--- src/rtl/mips_main_control_fsm_if.sv ---
// ---------------------------------------------------------------------------
// mips_main_control_fsm_if
//
// Bundle of everything that passes between the multicycle main control FSM
// and the 32-bit MIPS datapath. The clock and reset are not part of the bundle.
//
//   Datapath -> control : Opcode[5:0] (IR[31:26]), Zero (ALU zero flag),
//                         mem_ready (memory completes its access this cycle)
//   Control -> datapath : PCEn, IorD, MemRead, MemWrite, IRWrite, MemtoReg,
//                         RegDst, RegWrite, ALUSrcA, ALUSrcB[1:0], AluOp1,
//                         AluOp0, PCSource[1:0], illegal_op, state[3:0] (debug)
//
// Modports: master = control FSM side, slave = datapath side.
// ---------------------------------------------------------------------------
interface mips_main_control_fsm_if;
    logic [5:0] Opcode;
    logic       Zero;
    logic       mem_ready;

    logic       PCEn;
    logic       IorD;
    logic       MemRead;
    logic       MemWrite;
    logic       IRWrite;
    logic       MemtoReg;
    logic       RegDst;
    logic       RegWrite;
    logic       ALUSrcA;
    logic [1:0] ALUSrcB;
    logic       AluOp1;
    logic       AluOp0;
    logic [1:0] PCSource;
    logic       illegal_op;
    logic [3:0] state;

    modport master (
        input  Opcode, Zero, mem_ready,
        output PCEn, IorD, MemRead, MemWrite, IRWrite, MemtoReg, RegDst,
               RegWrite, ALUSrcA, ALUSrcB, AluOp1, AluOp0, PCSource,
               illegal_op, state
    );

    modport slave (
        output Opcode, Zero, mem_ready,
        input  PCEn, IorD, MemRead, MemWrite, IRWrite, MemtoReg, RegDst,
               RegWrite, ALUSrcA, ALUSrcB, AluOp1, AluOp0, PCSource,
               illegal_op, state
    );
endinterface

--- src/rtl/mips_main_control_fsm.sv ---
// ---------------------------------------------------------------------------
// mips_main_control_fsm
//
// Multicycle main control unit for the 32-bit MIPS datapath. Each instruction
// walks FETCH -> DECODE -> (execute / memory / writeback) -> FETCH. The memory
// states FETCH, MEMRD and MEMWR stall until mem_ready.
//
// Ports:
//   clk    : system clock, rising edge
//   rst_n  : asynchronous active-low reset (forces FETCH, all strobes 0)
//   bus    : mips_main_control_fsm_if.master (opcode/flags in, strobes out)
//
// Optional feature: define BNE_EN to accept bne (opcode 000101). It shares
// the BRANCH state with beq; the branch condition is inverted for bne.
//
// State-derived controls are registered (loaded from the next state). The
// strobes that the datapath must see in the same cycle as mem_ready or Zero
// (IRWrite, PCEn) and the illegal_op pulse are qualified combinationally.
// ---------------------------------------------------------------------------
module mips_main_control_fsm (
    input  logic                           clk,
    input  logic                           rst_n,
    mips_main_control_fsm_if.master        bus
);

    typedef enum logic [3:0] {
        S_FETCH  = 4'd0,
        S_DECODE = 4'd1,
        S_MEMADR = 4'd2,
        S_MEMRD  = 4'd3,
        S_MEMWB  = 4'd4,
        S_MEMWR  = 4'd5,
        S_EXEC   = 4'd6,
        S_ALUWB  = 4'd7,
        S_BRANCH = 4'd8,
        S_ADDIEX = 4'd9,
        S_ADDIWB = 4'd10,
        S_JUMP   = 4'd11
    } state_t;

    localparam logic [5:0] OP_RTYPE = 6'b000000;
    localparam logic [5:0] OP_LW    = 6'b100011;
    localparam logic [5:0] OP_SW    = 6'b101011;
    localparam logic [5:0] OP_BEQ   = 6'b000100;
    localparam logic [5:0] OP_ADDI  = 6'b001000;
    localparam logic [5:0] OP_J     = 6'b000010;
`ifdef BNE_EN
    localparam logic [5:0] OP_BNE   = 6'b000101;
`endif

    // Per-state control word. pc_write_fetch is the FETCH PC increment that
    // only takes effect in the mem_ready cycle; pc_write_cond is the branch
    // update that depends on the branch outcome.
    typedef struct packed {
        logic       ior_d;
        logic       mem_read;
        logic       mem_write;
        logic       ir_write;
        logic       mem_to_reg;
        logic       reg_dst;
        logic       reg_write;
        logic       alu_src_a;
        logic [1:0] alu_src_b;
        logic [1:0] alu_op;
        logic [1:0] pc_source;
        logic       pc_write;
        logic       pc_write_fetch;
        logic       pc_write_cond;
    } ctrl_t;

    function automatic ctrl_t ctrl_for(input state_t s);
        ctrl_t c;
        c = '0;
        case (s)
            S_FETCH: begin
                c.mem_read       = 1'b1;
                c.ir_write       = 1'b1;
                c.pc_write_fetch = 1'b1;
                c.alu_src_b      = 2'b01;
            end
            S_DECODE: begin
                c.alu_src_b = 2'b11;
            end
            S_MEMADR: begin
                c.alu_src_a = 1'b1;
                c.alu_src_b = 2'b10;
            end
            S_MEMRD: begin
                c.mem_read = 1'b1;
                c.ior_d    = 1'b1;
            end
            S_MEMWB: begin
                c.reg_write  = 1'b1;
                c.mem_to_reg = 1'b1;
            end
            S_MEMWR: begin
                c.mem_write = 1'b1;
                c.ior_d     = 1'b1;
            end
            S_EXEC: begin
                c.alu_src_a = 1'b1;
                c.alu_op    = 2'b10;
            end
            S_ALUWB: begin
                c.reg_write = 1'b1;
                c.reg_dst   = 1'b1;
            end
            S_BRANCH: begin
                c.alu_src_a     = 1'b1;
                c.alu_op        = 2'b01;
                c.pc_source     = 2'b01;
                c.pc_write_cond = 1'b1;
            end
            S_ADDIEX: begin
                c.alu_src_a = 1'b1;
                c.alu_src_b = 2'b10;
            end
            S_ADDIWB: begin
                c.reg_write = 1'b1;
            end
            S_JUMP: begin
                c.pc_source = 2'b10;
                c.pc_write  = 1'b1;
            end
            default: c = '0;
        endcase
        return c;
    endfunction

    state_t state_reg;
    state_t state_next;
    ctrl_t  ctrl_reg;
    logic   opcode_legal;
    logic   branch_taken;
    logic   state_valid;
    logic   strobe_en;

    always_comb begin
        opcode_legal = 1'b0;
        case (bus.Opcode)
            OP_RTYPE, OP_LW, OP_SW, OP_BEQ, OP_ADDI, OP_J: opcode_legal = 1'b1;
`ifdef BNE_EN
            OP_BNE:                                        opcode_legal = 1'b1;
`endif
            default:                                       opcode_legal = 1'b0;
        endcase
    end

    always_comb begin
        state_next = S_FETCH;
        case (state_reg)
            S_FETCH:  state_next = bus.mem_ready ? S_DECODE : S_FETCH;
            S_DECODE: begin
                case (bus.Opcode)
                    OP_LW, OP_SW: state_next = S_MEMADR;
                    OP_RTYPE:     state_next = S_EXEC;
                    OP_BEQ:       state_next = S_BRANCH;
`ifdef BNE_EN
                    OP_BNE:       state_next = S_BRANCH;
`endif
                    OP_ADDI:      state_next = S_ADDIEX;
                    OP_J:         state_next = S_JUMP;
                    default:      state_next = S_FETCH;
                endcase
            end
            S_MEMADR: begin
                if (bus.Opcode == OP_LW)
                    state_next = S_MEMRD;
                else if (bus.Opcode == OP_SW)
                    state_next = S_MEMWR;
                else
                    state_next = S_FETCH;
            end
            S_MEMRD:  state_next = bus.mem_ready ? S_MEMWB : S_MEMRD;
            S_MEMWB:  state_next = S_FETCH;
            S_MEMWR:  state_next = bus.mem_ready ? S_FETCH : S_MEMWR;
            S_EXEC:   state_next = S_ALUWB;
            S_ALUWB:  state_next = S_FETCH;
            S_BRANCH: state_next = S_FETCH;
            S_ADDIEX: state_next = S_ADDIWB;
            S_ADDIWB: state_next = S_FETCH;
            S_JUMP:   state_next = S_FETCH;
            default:  state_next = S_FETCH;
        endcase
    end

    // Controls are loaded from the state being entered, so they line up with
    // state_reg in the following cycle.
    always_ff @(posedge clk or negedge rst_n) begin
        if (!rst_n) begin
            state_reg <= S_FETCH;
            ctrl_reg  <= ctrl_for(S_FETCH);
        end else begin
            state_reg <= state_next;
            ctrl_reg  <= ctrl_for(state_next);
        end
    end

`ifdef BNE_EN
    assign branch_taken = (bus.Opcode == OP_BNE) ? ~bus.Zero : bus.Zero;
`else
    assign branch_taken = bus.Zero;
`endif

    // A corrupted state code (12-15) must not issue any strobe, even though
    // the registered control word may still hold an older state's values.
    assign state_valid = (state_reg <= S_JUMP);
    assign strobe_en   = rst_n & state_valid;

    assign bus.PCEn       = strobe_en & (ctrl_reg.pc_write
                                       | (ctrl_reg.pc_write_fetch & bus.mem_ready)
                                       | (ctrl_reg.pc_write_cond & branch_taken));
    assign bus.IRWrite    = strobe_en & ctrl_reg.ir_write & bus.mem_ready;
    assign bus.MemRead    = strobe_en & ctrl_reg.mem_read;
    assign bus.MemWrite   = strobe_en & ctrl_reg.mem_write;
    assign bus.RegWrite   = strobe_en & ctrl_reg.reg_write;
    assign bus.illegal_op = rst_n & (state_reg == S_DECODE) & ~opcode_legal;

    assign bus.IorD     = ctrl_reg.ior_d;
    assign bus.MemtoReg = ctrl_reg.mem_to_reg;
    assign bus.RegDst   = ctrl_reg.reg_dst;
    assign bus.ALUSrcA  = ctrl_reg.alu_src_a;
    assign bus.ALUSrcB  = ctrl_reg.alu_src_b;
    assign bus.AluOp1   = ctrl_reg.alu_op[1];
    assign bus.AluOp0   = ctrl_reg.alu_op[0];
    assign bus.PCSource = ctrl_reg.pc_source;
    assign bus.state    = state_reg;

endmodule

--- src/flat_wrapper.sv ---
// flat-port wrapper written by rule: the top's interface ports become plain ports
module mips_main_control_fsm_flat 
  (clk, rst_n, bus_Opcode, bus_Zero, bus_mem_ready, bus_PCEn, bus_IorD, bus_MemRead, bus_MemWrite, bus_IRWrite, bus_MemtoReg, bus_RegDst, bus_RegWrite, bus_ALUSrcA, bus_ALUSrcB, bus_AluOp1, bus_AluOp0, bus_PCSource, bus_illegal_op, bus_state);
  mips_main_control_fsm_if bus_i ();
  input  logic clk;
  input  logic rst_n;
  input wire logic [$bits(bus_i.Opcode)-1:0] bus_Opcode;
  input wire logic [$bits(bus_i.Zero)-1:0] bus_Zero;
  input wire logic [$bits(bus_i.mem_ready)-1:0] bus_mem_ready;
  output wire logic [$bits(bus_i.PCEn)-1:0] bus_PCEn;
  output wire logic [$bits(bus_i.IorD)-1:0] bus_IorD;
  output wire logic [$bits(bus_i.MemRead)-1:0] bus_MemRead;
  output wire logic [$bits(bus_i.MemWrite)-1:0] bus_MemWrite;
  output wire logic [$bits(bus_i.IRWrite)-1:0] bus_IRWrite;
  output wire logic [$bits(bus_i.MemtoReg)-1:0] bus_MemtoReg;
  output wire logic [$bits(bus_i.RegDst)-1:0] bus_RegDst;
  output wire logic [$bits(bus_i.RegWrite)-1:0] bus_RegWrite;
  output wire logic [$bits(bus_i.ALUSrcA)-1:0] bus_ALUSrcA;
  output wire logic [$bits(bus_i.ALUSrcB)-1:0] bus_ALUSrcB;
  output wire logic [$bits(bus_i.AluOp1)-1:0] bus_AluOp1;
  output wire logic [$bits(bus_i.AluOp0)-1:0] bus_AluOp0;
  output wire logic [$bits(bus_i.PCSource)-1:0] bus_PCSource;
  output wire logic [$bits(bus_i.illegal_op)-1:0] bus_illegal_op;
  output wire logic [$bits(bus_i.state)-1:0] bus_state;
  assign bus_i.Opcode = bus_Opcode;
  assign bus_i.Zero = bus_Zero;
  assign bus_i.mem_ready = bus_mem_ready;
  assign bus_PCEn = bus_i.PCEn;
  assign bus_IorD = bus_i.IorD;
  assign bus_MemRead = bus_i.MemRead;
  assign bus_MemWrite = bus_i.MemWrite;
  assign bus_IRWrite = bus_i.IRWrite;
  assign bus_MemtoReg = bus_i.MemtoReg;
  assign bus_RegDst = bus_i.RegDst;
  assign bus_RegWrite = bus_i.RegWrite;
  assign bus_ALUSrcA = bus_i.ALUSrcA;
  assign bus_ALUSrcB = bus_i.ALUSrcB;
  assign bus_AluOp1 = bus_i.AluOp1;
  assign bus_AluOp0 = bus_i.AluOp0;
  assign bus_PCSource = bus_i.PCSource;
  assign bus_illegal_op = bus_i.illegal_op;
  assign bus_state = bus_i.state;
  mips_main_control_fsm u_core (.clk(clk), .rst_n(rst_n), .bus(bus_i));
endmodule
--- config.mk ---
export PLATFORM = ihp-sg13g2
export DESIGN_NAME = mips_main_control_fsm_flat
export DESIGN_NICKNAME = d
export VERILOG_FILES = /design/src/rtl/mips_main_control_fsm_if.sv /design/src/rtl/mips_main_control_fsm.sv /design/src/flat_wrapper.sv
export SDC_FILE = /design/constraint.sdc
export NUM_CORES = 1
export LEC_CHECK = 0
export BUFFER_PORTS_ARGS = -buffer_cell sg13g2_buf_2
export CELL_PAD_IN_SITES_DETAIL_PLACEMENT = 0
export CELL_PAD_IN_SITES_GLOBAL_PLACEMENT = 1
export CORE_ASPECT_RATIO = 1.1
export CORE_MARGIN = 24
export CORE_UTILIZATION = 41
export DETAILED_ROUTE_END_ITERATION = 8
export PLACE_DENSITY = 0.86
export SLEW_MARGIN = 0
export SYNTH_ARGS = -nofsm -noshare
export SYNTH_HDL_FRONTEND = slang
export SYNTH_SLANG_ARGS = --single-unit
--- constraint.sdc ---
create_clock -name clk -period 1.15 [get_ports clk]
set_input_delay 0.23 -clock clk [delete_from_list [all_inputs] [get_ports clk]]
set_output_delay 0.23 -clock clk [all_outputs]
set_load 0.03 [all_outputs]
After elaboration in Yosys (flattened, before gate mapping):

Index checks and enable logic that the tools add are counted.

* bits in registers: 20
* input port bits: 10
* output and inout port bits: 20

* reductions and logical operators: 10
* bitwise logic cells: 14
* equal/unequal tests: 22
* $lt $le $gt $ge: 1
* muxes and demuxes: 21

Operators with widths (count)
* $pmux W4 S7: 1
* $eq A4 B3 Y1 const B: 6
* $eq A4 B4 Y1 const B: 5
* $pmux W4 S5: 1
* $eq A4 B2 Y1 const B: 4
* $eq A6 B6 Y1 const B: 2
* $mux W1: 12
* $and A1 B1 Y1: 11
* $mux W3: 3
* $eq A4 B1 Y1 const B: 2
* $logic_not A4 Y1: 2
* $pmux W2 S2: 2
* $reduce_or A2 Y1: 4
* $eq A6 B2 Y1 const B: 1
* $eq A6 B3 Y1 const B: 1
* $eq A6 B4 Y1 const B: 1
* $logic_not A6 Y1: 1
* $pmux W2 S3: 1
* $reduce_or A6 Y1: 1
* $le A4 B4 Y1 const B: 1
* $mux W4: 1
* $reduce_or A4 Y1: 1
* $reduce_or A3 Y1: 1
* $or A1 B1 Y1: 2
* $not A1 Y1: 1

Logic depth before layout (Yosys ltp):

Gate-level depths: netlist (run 1).

* word-level depth: 7
* mapped depth: 8
* gate-level depth less buffers: 7

Least setup slack after synthesis (run 1):

OpenSTA, ideal clock, no wires.

* path kind: register -> register
* start: register u_core.state_reg[1], in the netlist u_core.bus.state[1]
* end: register u_core.ctrl_reg (netlist bit u_core.bus.ALUSrcB[0])
* arrival: 1.014 ns
* data required time: 1.028 ns
* setup slack: 0.013 ns
* setup time: 0.122 ns
* stages on the path, launching flop included: 7
* cell sequence: dfrbpq_1 -> nand2b_1 -> nor2_1 -> nand2_1 -> and4_1 -> nand4_1 -> nor2b_1

* word-level cells in the longest chain between the ends: 5
* elaborated cells on any way between the ends: 14

RTL lines
* from (decl): line mips_main_control_fsm.sv:130 `state_t state_reg;`
* from (signal assigned): line mips_main_control_fsm.sv:194 `state_reg <= state_next;`
* $eq A4 B4 Y1, or another cell as far along: line mips_main_control_fsm.sv:151 `case (state_reg)`
* $pmux W4 S7 (*): line mips_main_control_fsm.sv:151
* $eq A4 B2 Y1 or $eq A4 B4 Y1 (tied branches): line mips_main_control_fsm.sv:74 `case (s)`
* $reduce_or A2 Y1 (no source line)
* $pmux W2 S3 (*): line mips_main_control_fsm.sv:74
* to (signal assigned): line mips_main_control_fsm.sv:192 `ctrl_reg <= ctrl_for(S_FETCH);`
* to (signal assigned): line mips_main_control_fsm.sv:195 `ctrl_reg <= ctrl_for(state_next);`
* to (decl): line mips_main_control_fsm.sv:132 `ctrl_t ctrl_reg;`

Mark *: on every way between the ends. The rest lies on a longest branch, timed or not.

Final worst setup path (run 1):

* start: register u_core.state_reg[2], in the netlist u_core.bus.state[2]
* end: register u_core.ctrl_reg (netlist bit u_core.bus.ALUSrcA)

* word-level cells in the longest chain between the ends: 5
* elaborated cells on any way between the ends: 14

RTL lines
* $eq A4 B4 Y1, or another cell as far along: line mips_main_control_fsm.sv:151
* $pmux W4 S7 (*): line mips_main_control_fsm.sv:151
* net u_core.state_next[1]: line mips_main_control_fsm.sv:131 `state_t state_next;`
* $eq A4 B3 Y1, or another cell as far along: line mips_main_control_fsm.sv:74
* $reduce_or A4 Y1 (no source line) (*)
* $mux W1 (*): line mips_main_control_fsm.sv:74

Mark *: on every way through the listed nets, which the timed path passes. The rest lies on a longest branch.

==> results of run 1 <==
## tightest hold or removal path: cells and delay by family
kind | cells | cell delay [ns]
simple gates | 2 | 0.10
buf+inv | 1 | 0.08
## cells in the final DEF (no fill, tap or decap)
| cell type | synthesis | routed |
|---|---|---|
| dfrbpq_1 | 17 | 13 |
| buf_2 | 0 | 35 |
| nor3_2 | 3 | 3 |
| nor2_2 | 2 | 3 |
| and4_2 | 0 | 1 |
| nand4_1 | 6 | 6 |
| nor2b_2 | 1 | 2 |
| nor2b_1 | 4 | 3 |
| or2_1 | 1 | 1 |
| a21o_1 | 1 | 1 |
| mux2_1 | 1 | 1 |
| nand2b_1 | 7 | 7 |
| a21oi_1 | 7 | 6 |
| a21oi_2 | 2 | 3 |
| dfrbpq_2 | 0 | 4 |
| or2_2 | 1 | 1 |
| inv_2 | 0 | 1 |
| inv_1 | 9 | 11 |
| nand3_1 | 5 | 5 |
| nand2_1 | 10 | 8 |
| xor2_1 | 2 | 2 |
| nand2_2 | 1 | 3 |
| nor4_2 | 1 | 1 |
| or3_1 | 1 | 1 |
| and4_1 | 2 | 1 |
| nor3_1 | 8 | 8 |
| nor2_1 | 11 | 10 |
| buf_1 | 4 | 28 |
| and2_1 | 5 | 5 |
| buf_8 | 3 | 4 |
| and3_2 | 1 | 1 |
| o21ai_1 | 4 | 4 |
## where the power goes
group	switching [W]	internal [W]
logic	0.000136	0.000100
registers	0.00000979	0.000840
clock network	0.000127	0.0000940
total	0.000273	0.00103
## metal layers
metal	up-vias	GRT usage, %	part of all wire [%]
Metal1	540	-	-
Metal2	460	11.4	53
Metal3	43	5.81	41
Metal4	0	0	5.6
Metal5	-	0	0
## how the worst min path moves through the flow
stage                                             start                             to  cells after the start  slack (ns)
after detailed placement  u_core.bus.state[1]$_DFF_PN0_    u_core.bus.RegDst$_DFF_PN0_                      2        0.41
final                                     bus_mem_ready  u_core.bus.MemtoReg$_DFF_PN0_                      3        0.26
after global placement    u_core.bus.state[1]$_DFF_PN0_  u_core.bus.MemtoReg$_DFF_PN0_                      2        0.40
after CTS                                 bus_mem_ready  u_core.bus.MemtoReg$_DFF_PN0_                      3        0.25
after global routing                      bus_mem_ready  u_core.bus.MemtoReg$_DFF_PN0_                      3        0.26
after floorplan                                   rst_n   u_core.bus.ALUSrcA$_DFF_PN0_                      0        0.33
## cell families (layout without fill, tap and decap cells)
logic type             count (synthesis)  after routing
AO/OA/AOI/OAI                         14             14
XOR/XNOR                               2              2
buffers and inverters                 17             79
flip-flops                            17             17
multiplexers                           1              1
AND/OR/NAND/NOR                       70             70
## layout make-up
cell class,count,area [um^2]
fillers,271,1970
clock buffers,5,45.4
multi-input cells,87,882
inverters,9,50.8
repair buffers,62,570
flip-flops and latches,17,840
clock inverters,3,16.3
## what timing repair did
item	4_1_cts	5_1_grt
endpoints found under the setup margin	11	10
pin swaps	1	5
gates resized for setup	3	17
setup buffers	6	9
## per-stage QoR
step | hold slack, ns | instances
6_report | 0.261 | 183
5_1_grt | 0.264 | 183
4_1_cts | 0.251 | 174
3_5_place_dp | 0.412 | 160
3_3_place_gp | 0.403 | 160
2_1_floorplan | 0.327 | 121
==> summary.md, run 1 <==
| Metric | Value |
|---|---|
| Status | finished with violations |
| Failing checks | setup timing |
| Total Nets Final | 192 |
| Worst Setup EP | u_core.bus.ALUSrcA$_DFF_PN0_ |
| Die height | 119 um |
| First-pass GRT wire length | 6.15 mm |
| Tap Count | 0 |
| Xor and xnor area share after synthesis | 1.54% |
| Initial core utilization | 43.1% |
| Area Overhead vs Synth | 27.4% |
| Vias in the first global route | 976 |
| Placed Area | 2140 um^2 |
| Final instance area | 2400 um^2 |
| Compound-Gate Fraction of Synth Area | 7.50% |
| Launch point of the worst path | u_core.bus.state[2]$_DFF_PN0_ |
| Leading area contributor after synthesis | dfrbpq_1 |
| Cell Area, Synth | 1890 um^2 |
| Pre-Repair DR Iteration Count | 4 |
| CTS clk-pin slew, worst paths | 0.05 ns |
| Final min period | 1.17 ns |
| Final Power | 0.00131 W |
| Origin of the critical flop-to-flop path | u_core.bus.state[2]$_DFF_PN0_ |
| WL per Instance | 23.2 um |
| R2R Setup Slk | -0.02 ns |
| F_max | 855 MHz |
| Pre-CTS setup slack | -0.0261 ns |
| Routed vias | 1,043 |
| Max Slew Vio Count | 0 |
| Antenna Violating Nets Remaining | 0 |
| Post-CTS Hold Buffers | 0 |
| Largest family of logic cells by synthesized area | simple AND/OR/NAND/NOR gates |
| Gr usage total | 4.14% |
| Simple-gate share of the synthesized area | 35.6% |
| Final Hold Fails | 0 |
| Mean post-synth cell area | 15.6 um^2 |
| Slowest CP cell | dfrbpq_2 |
| Share of the synthesized area in the top cell type | 44.1% |
| CP most frequent cell | nand4_1 |
| Delay of the slowest critical-path stage | 0.22 ns |
| Setup TNS | -0.0558 ns |
| Mux cell area share after synthesis | 0.962% |
| Clock buffer depth | 2 |
| R2r worst-path depth | 7 |
| WL Metal3 | 1.75 mm |
| WP data required | 1.21 ns |
| Util after Layout | 54.9% |
| Wl on Metal2 | 2.26 mm |
| Worst path depth | 7 |
| Die Wd | 113 um |
| Diodes inserted | 0 |
| VDD IR max | 0.00256 V |
| # rows | 18 |
| Clock Latency Late Sink | 0.18 ns |
| Crit Path Class | reg2reg |
| Hold crit path type | in2reg |
| Synth top area cells | dfrbpq_1 (44%), nor2_1 (4.2%), nand2_1 (3.8%), nor3_1 (3.8%), buf_8 (3.8%) |
| Root Buffer | buf_2 |
| Fin Clk Skew | 0.00304 ns |
| Final WS setup | -0.0200 ns |
| Leakage | 134 nW |
| DRC | 0 |
| Largest net degree at the start of global routing | 8 |
| Routed wire length | 4.25 mm |
| Unrepaired setup endpoints after global routing | true |
| Die ar. | 13,400 um^2 |
| Register area share after synthesis | 44.1% |
| GPL Wtd Cong | 0.503 |
| Most used DFF post-synth | dfrbpq_1 |
| Arr. time, crit path | 1.23 ns |
| PortBufs | 29 |
| Slew @ Worst Pin | 0.197 ns |
| Remaining Overflow, GRT | 0 |
| Rel. slew slack | 92.1% |
| Maxcap violations | 0 |
| Delay-heaviest family, CP | simple AND/OR/NAND/NOR gates |
| CTS Buf Count | 5 |
| Dpl hpwl | 3.22 mm |
| Initial DRC Count | 58 |
| WP buf/inv | 2 |
| Via density | 5.70 |
| Max-fanout violation count | 0 |
| CP Cell Sequence | buf_1, nor3_2, nand4_1, and4_2, inv_1, nand4_1, nand3_1 |
| Top post-synthesis cells by count | dfrbpq_1 (17), nor2_1 (11), nand2_1 (10), inv_1 (9), nor3_1 (8) |
| Fraction of layout cells with a size suffix above 1 | 33.9% |
| Clock net sink count | 17 |
| Max FO, Critical Path | 5 |
| R2R Path End | u_core.bus.ALUSrcA$_DFF_PN0_ |
| Final setup vio count | 5 |
| PD cells | 544 nW/um^2 |
| Cells after Synth | 121 |
| CP endpoint kind | flop |
| I/O pins | 30 |
| H-tree Lvls | 2 |
| Metal4 WL | 238 um |
| CTS tree | done |
| Worst Setup Start Kind | flop |
| Yosys warnings | 1 |
| Synth Net Count | 131 |
| Initial antenna violation count | 0 |
| Most numerous cell in the Yosys netlist | dfrbpq_1 |
| Final worst-path cycle share | 102% |
| Yosys cell types | 29 |
| Synth Register Bits | 17 |
| Core area | 4380 um^2 |
Power figures use the tool's default switching activity.
==> run 2: changes to the inputs <==
--- a/config.mk
+++ b/config.mk
@@ -10,5 +10,4 @@
 export CELL_PAD_IN_SITES_GLOBAL_PLACEMENT = 1
 export CORE_ASPECT_RATIO = 1.1
-export CORE_MARGIN = 24
 export CORE_UTILIZATION = 41
 export DETAILED_ROUTE_END_ITERATION = 8
==> constraint.sdc (replaced) <==
create_clock -name clk -period 1.15 [get_ports clk]
set_input_delay 0.23 -clock clk [delete_from_list [all_inputs] [get_ports clk]]
set_output_delay 0.23 -clock clk [all_outputs]
set_load 0.005 [all_outputs]
==> summary.md, run 2 (synthesis gave the netlist of run 1 again) <==
| Metric | Value |
|---|---|
| Non-filler cells, final | 186 (was 183) |
| Crit Path Class | reg2reg (unchanged) |
| PortBufs | 29 (unchanged) |
| Status | completed (was finished with violations) |
| Remaining Overflow, GRT | 0 (unchanged) |
| Max Slew Vio Count | 0 (unchanged) |
| Vias in the first global route | 1,040 (was 976) |
| I/O pins | 30 (unchanged) |
| GPL Wtd Cong | 0.495 (was 0.503) |
| Setup TNS | 0 ns (was -0.0558 ns) |
| Routed vias | 1,063 (was 1,043) |
| Clock buffer depth | 2 (unchanged) |
| Placed Area | 2160 um^2 (was 2140 um^2) |
| Via density | 5.72 (was 5.70) |
| Routed wire length | 4.22 mm (was 4.25 mm) |
| Area Overhead vs Synth | 26.8% (was 27.4%) |
| Pre-Repair DR Iteration Count | 4 (unchanged) |
| Die Wd | 99.7 um (was 113 um) |
| Fillers | 263 (was 271) |
| Core area | 4380 um^2 (unchanged) |
| Wl on Metal2 | 2.29 mm (was 2.26 mm) |
| Final Hold Fails | 0 (unchanged) |
| Util after Layout | 54.7% (was 54.9%) |
| Placed cell count | 161 (was 160) |
| Largest net degree at the start of global routing | 9 (was 8) |
| WP data required | 1.21 ns (about the same) |
| Rel. slew slack | 92.6% (was 92.1%) |
| Arr. time, crit path | 1.21 ns (was 1.23 ns) |
| Initial DRC Count | 148 (was 58) |
| Final instance area | 2390 um^2 (was 2400 um^2) |
| Dpl hpwl | 3.07 mm (was 3.22 mm) |
| PD cells | 539 nW/um^2 (was 544 nW/um^2) |
| DRC | 0 (unchanged) |
| Die height | 106 um (was 119 um) |
| Metal4 WL | 313 um (was 238 um) |
| Final setup vio count | 0 (was 5) |
| Total Nets Final | 195 (was 192) |
| WL Metal3 | 1.61 mm (was 1.75 mm) |
| Clock Latency Late Sink | 0.18 ns (about the same) |
| F_max | 873 MHz (was 855 MHz) |
| CTS clk-pin slew, worst paths | 0.06 ns (was 0.05 ns) |
| Fraction of layout cells with a size suffix above 1 | 31.7% (was 33.9%) |
| CP endpoint kind | flop (unchanged) |
| Worst Setup Start Kind | flop (unchanged) |
| CTS tree | done (unchanged) |
| Leakage | 134 nW (about the same) |
| Antenna Violating Nets Remaining | 0 (unchanged) |
| Post-CTS Hold Buffers | 0 (unchanged) |
| Maxcap violations | 0 (unchanged) |
| Initial antenna violation count | 0 (unchanged) |
| # rows | 18 (unchanged) |
| First-pass GRT wire length | 6.47 mm (was 6.15 mm) |
| Diodes inserted | 0 (unchanged) |
| Hold crit path type | in2reg (unchanged) |
| VDD IR max | 0.00104 V (was 0.00256 V) |
| Unrepaired setup endpoints after global routing | true (unchanged) |
| Gr usage total | 5.68% (was 4.14%) |
| Max FO, Critical Path | 5 (unchanged) |
| Hold slack | 0.298 ns (was 0.261 ns) |
| CTS Buf Count | 5 (unchanged) |
| Tap Count | 0 (unchanged) |
| Root Buffer | buf_2 (unchanged) |
| Max-fanout violation count | 0 (unchanged) |
| WL per Instance | 22.7 um (was 23.2 um) |
| Clock net sink count | 17 (unchanged) |
| Final worst-path cycle share | 99.7% (was 102%) |
| Die ar. | 10,600 um^2 (was 13,400 um^2) |
| Most common cell after layout, fill and taps aside | buf_2 (unchanged) |
| Final min period | 1.15 ns (was 1.17 ns) |
| Fin Clk Skew | 0.00505 ns (was 0.00304 ns) |
| H-tree Lvls | 2 (unchanged) |
| Slew @ Worst Pin | 0.186 ns (was 0.197 ns) |
| Initial core utilization | 43.1% (unchanged) |
| Most frequent cells in the layout | buf_2 (37), buf_1 (31), dfrbpq_1 (13), inv_1 (12), nor2_1 (10) (was buf_2 (35), buf_1 (28), dfrbpq_1 (13), inv_1 (11), nor2_1 (10)) |
-- run 2: cell count changes in the layout (fill, tap and decap cells not counted), sizes merged --
cell and change:
buf +3
-- run 2: layout make-up --
type | instances | area (um^2) | share of cell area [%]
clock buffer | 5 | 45.4 | 1.90
clock inverter | 3 | 16.3 | 0.682
inverter | 9 | 49.0 | 2.05
multi-input combinational | 87 | 880 | 36.8
sequential | 17 | 840 | 35.1
timing repair buffer | 65 | 562 | 23.5
-- run 2: critical path, stage by stage (launching register included) --
cell	delay, ns
dfrbpq_2	0.22
buf_2	0.12
nor2b_1	0.09
o21ai_1	0.12
and4_1	0.21
buf_1	0.11
nand2b_1	0.08
o21ai_1	0.09
-- run 2: report_power, final --
group	internal, W	switching [W]
Sequential	0.000840	0.00000982
Clock	0.0000940	0.000129
Combinational	0.000106	0.000110
-- run 2: worst paths after layout --
check                                                    from                             to  slack (ns)  cells past startpoint
max in group asynchronous                               rst_n    u_core.bus.AluOp1$_DFF_PN0_        0.51                      3
worst max-delay path            u_core.bus.state[2]$_DFF_PN0_      u_core.bus.IorD$_DFF_PN0_       0.004                      7
worst min-delay path                            bus_Opcode[4]    u_core.bus.AluOp1$_DFF_PN0_        0.30                      4
worst max register to register  u_core.bus.state[2]$_DFF_PN0_      u_core.bus.IorD$_DFF_PN0_       0.004                      7
worst min register to register  u_core.bus.state[1]$_DFF_PN0_  u_core.bus.MemtoReg$_DFF_PN0_        0.40                      2
min in group asynchronous                               rst_n  u_core.bus.state[2]$_DFF_PN0_        0.44                      2
-- run 2: stage by stage --
step,setup WS (ns),total power [W]
final,0.00398,0.00129
after global routing,-0.0909,0.00135
after CTS,0.00234,0.00128
after detailed placement,-0.0736,0.00104
after global placement,-0.0531,0.00104
after floorplan,0.118,0.000975
-- run 2: repair_timing --
item,in CTS,in global routing
resized for setup,3,7
cloned,0,0
endpoints found under the setup margin,7,15
setup buffers,10,9
pin swaps,0,15
-- run 2: per-layer routing --
metal   vias to the layer above  share of wire [%]  global-route usage (%)
Metal2                      477                 54                    15.7
Metal3                       44                 38                    7.95
Metal5                        -                  0                       0
Metal4                        0                7.4                       0
Metal1                      542                  -                       -
==> run 3: changes to the inputs <==
- CORE_UTILIZATION: 41 -> 38
- CTS_BUF_LIST: unset -> sg13g2_buf_2
- PLACE_DENSITY: 0.86 -> 0.84
- clock period: 1.15 -> 1 ns (I/O delays scaled with it)
==> summary.md, run 3 (synthesis gave the netlist of run 1 again) <==
| Metric | Value |
|---|---|
| Via density | 5.33 (was 5.72) |
| Pre-Repair DR Iteration Count | 4 (unchanged) |
| Failing checks | setup timing |
| Initial DRC Count | 67 (was 148) |
| Sw Ratio | 19.5% (was 19.2%) |
| Tap Count | 0 (unchanged) |
| Vias in the first global route | 1,068 (was 1,040) |
| Net Switching | 0.000293 W (was 0.000248 W) |
| Die height | 109 um (was 106 um) |
| VDD IR max | 0.00273 V (was 0.00104 V) |
| Final WS setup | -0.105 ns (was 0.00398 ns) |
| Clock net sink count | 17 (unchanged) |
| Delay-heaviest family, CP | simple AND/OR/NAND/NOR gates (unchanged) |
| Final Hold Fails | 0 (unchanged) |
| Placed Area | 2310 um^2 (was 2160 um^2) |
| H-tree Lvls | 2 (unchanged) |
| Final instance area | 2610 um^2 (was 2390 um^2) |
| Total Nets Final | 214 (was 195) |
| Hold crit path type | in2async (was in2reg) |
| CTS Buf Count | 5 (unchanged) |
| Area Overhead vs Synth | 38.1% (was 26.8%) |
| Worst Setup Start Kind | flop (unchanged) |
| Gr usage total | 5.30% (was 5.68%) |
| Antenna Violating Nets Remaining | 0 (unchanged) |
| WP data required | 1.07 ns (was 1.21 ns) |
| Delay of the slowest critical-path stage | 0.22 ns (about the same) |
| Final Power | 0.00150 W (was 0.00129 W) |
| I/O pins | 30 (unchanged) |
| Final min period | 1.11 ns (was 1.15 ns) |
| CTS tree | done (unchanged) |
| CP Cell Sequence | buf_8, nor2b_2, o21ai_1, and4_2, nand4_1, nor2b_1 (was buf_2, nor2b_1, o21ai_1, and4_1, buf_1, nand2b_1, o21ai_1) |
| Sequential power share | 65.0% (was 66.0%) |
| CTS clk-pin slew, worst paths | 0.05 ns (was 0.06 ns) |
| Maxcap violations | 0 (unchanged) |
| # rows | 19 (was 18) |
| PD cells | 577 nW/um^2 (was 539 nW/um^2) |
| Worst path depth | 6 (was 7) |
| Initial antenna violation count | 0 (unchanged) |
| WP buf/inv | 1 (was 2) |
| Clock Latency Late Sink | 0.19 ns (was 0.18 ns) |
| Max Slew Vio Count | 0 (unchanged) |
| Largest net degree at the start of global routing | 9 (unchanged) |
| Arr. time, crit path | 1.18 ns (was 1.21 ns) |
| WL per Instance | 20.1 um (was 22.7 um) |
| Rel. slew slack | 92.0% (was 92.6%) |
| GPL Wtd Cong | 0.500 (was 0.495) |
| Max-fanout violation count | 0 (unchanged) |
| Final setup vio count | 15 (was 0) |
| Core area | 4790 um^2 (was 4380 um^2) |
| First-pass GRT wire length | 6.61 mm (was 6.47 mm) |
| Diodes inserted | 0 (unchanged) |
| Fin Clk Skew | 0.00327 ns (was 0.00505 ns) |
| Leakage | 149 nW (was 134 nW) |
| Most frequent cells in the layout | buf_1 (47), buf_2 (38), dfrbpq_1 (13), inv_1 (10), nor2_1 (8) (was buf_2 (37), buf_1 (31), dfrbpq_1 (13), inv_1 (12), nor2_1 (10)) |
| Combinational share of power | 17.8% (was 16.8%) |
| Hold slack | 0.247 ns (was 0.298 ns) |
| Final worst-path cycle share | 111% (was 99.7%) |
| PortBufs | 29 (unchanged) |
| Routed vias | 1,092 (was 1,063) |
| Crit Path Class | reg2reg (unchanged) |
| Status | finished with violations (was completed) |
| DRC | 0 (unchanged) |
| CP endpoint kind | flop (unchanged) |
| Slew @ Worst Pin | 0.201 ns (was 0.186 ns) |
| Fraction of layout cells with a size suffix above 1 | 35.6% (was 31.7%) |
| Routed wire length | 4.11 mm (was 4.22 mm) |
| Most common cell after layout, fill and taps aside | buf_1 (was buf_2) |
| Clock share of power | 17.2% (was 17.3%) |
| Die Wd | 102 um (was 99.7 um) |
| R2r worst-path depth | 6 (was 7) |
| Clock buffer depth | 2 (unchanged) |
| Unrepaired setup endpoints after global routing | true (unchanged) |
| Max FO, Critical Path | 6 (was 5) |
| Dpl hpwl | 3.10 mm (was 3.07 mm) |
| Slowest CP cell | and4_2 (was dfrbpq_2) |
| Initial core utilization | 39.4% (was 43.1%) |
| F_max | 905 MHz (was 873 MHz) |
| Die ar. | 11,100 um^2 (was 10,600 um^2) |
| Remaining Overflow, GRT | 0 (unchanged) |
| Root Buffer | buf_2 (unchanged) |
| Internal | 0.00121 W (was 0.00104 W) |
==> run 3: cell types whose count changed in the layout (fill, tap and decap cells not counted), sizes merged <==
cell	change
buf	+19
==> run 3: final cells by class <==
| cell class | count | area [um^2] |
|---|---|---|
| fillers | 292 | 2190 |
| multi-input cells | 87 | 916 |
| flip-flops and latches | 17 | 840 |
| repair buffers | 84 | 735 |
| inverters | 9 | 52.6 |
| clock buffers | 5 | 45.4 |
| clock inverters | 3 | 16.3 |
==> run 3: worst paths after layout <==
path,from,endpoint,slack (ns)
min in group clk,bus_mem_ready,u_core.bus.MemtoReg$_DFF_PN0_,0.29
max,u_core.bus.state[2]$_DFF_PN0_,u_core.bus.ALUSrcB[0]$_DFF_PN1_,-0.11
max in group asynchronous,rst_n,u_core.bus.IorD$_DFF_PN0_,0.48
min,rst_n,u_core.bus.state[3]$_DFF_PN0_,0.25
max reg2reg,u_core.bus.state[2]$_DFF_PN0_,u_core.bus.ALUSrcB[0]$_DFF_PN1_,-0.11
min reg2reg,u_core.bus.state[1]$_DFF_PN0_,u_core.bus.IorD$_DFF_PN0_,0.47
==> run 3: power groups by stage <==
stage                     Clock (W)  Combinational (W)  Sequential, W
after detailed placement          0           0.000229       0.000990
after CTS                  0.000264           0.000262       0.000977
final                      0.000258           0.000267       0.000978
after global placement            0           0.000224       0.000990
after floorplan                   0           0.000132       0.000990
after global routing       0.000299           0.000296       0.000978
==> run 3: through the flow <==
step	std cells	setup TNS [ns]	util [%]	setup slack, ns
after global routing	205	-1.96	54.4	-0.177
after floorplan	121	0	-	0.00373
after global placement	181	-0.949	48.2	-0.139
final	205	-0.947	54.4	-0.105
after CTS	203	-0.845	53.2	-0.0865
after detailed placement	181	-1.09	48.2	-0.151
==> run 3: layer usage <==
metal   wire (um)  global-route usage, %
Metal2       2310                   15.4
Metal3       1620                   6.98
Metal4        185                      0
Metal5          0                      0
==> run 3: timing repair <==
| action | in CTS | in global routing |
|---|---|---|
| hold buffers | 0 | 0 |
| pin swaps | 12 | 10 |
| resized for setup | 14 | 11 |
| endpoints found under the setup margin | 15 | 18 |
| setup buffers | 14 | 6 |
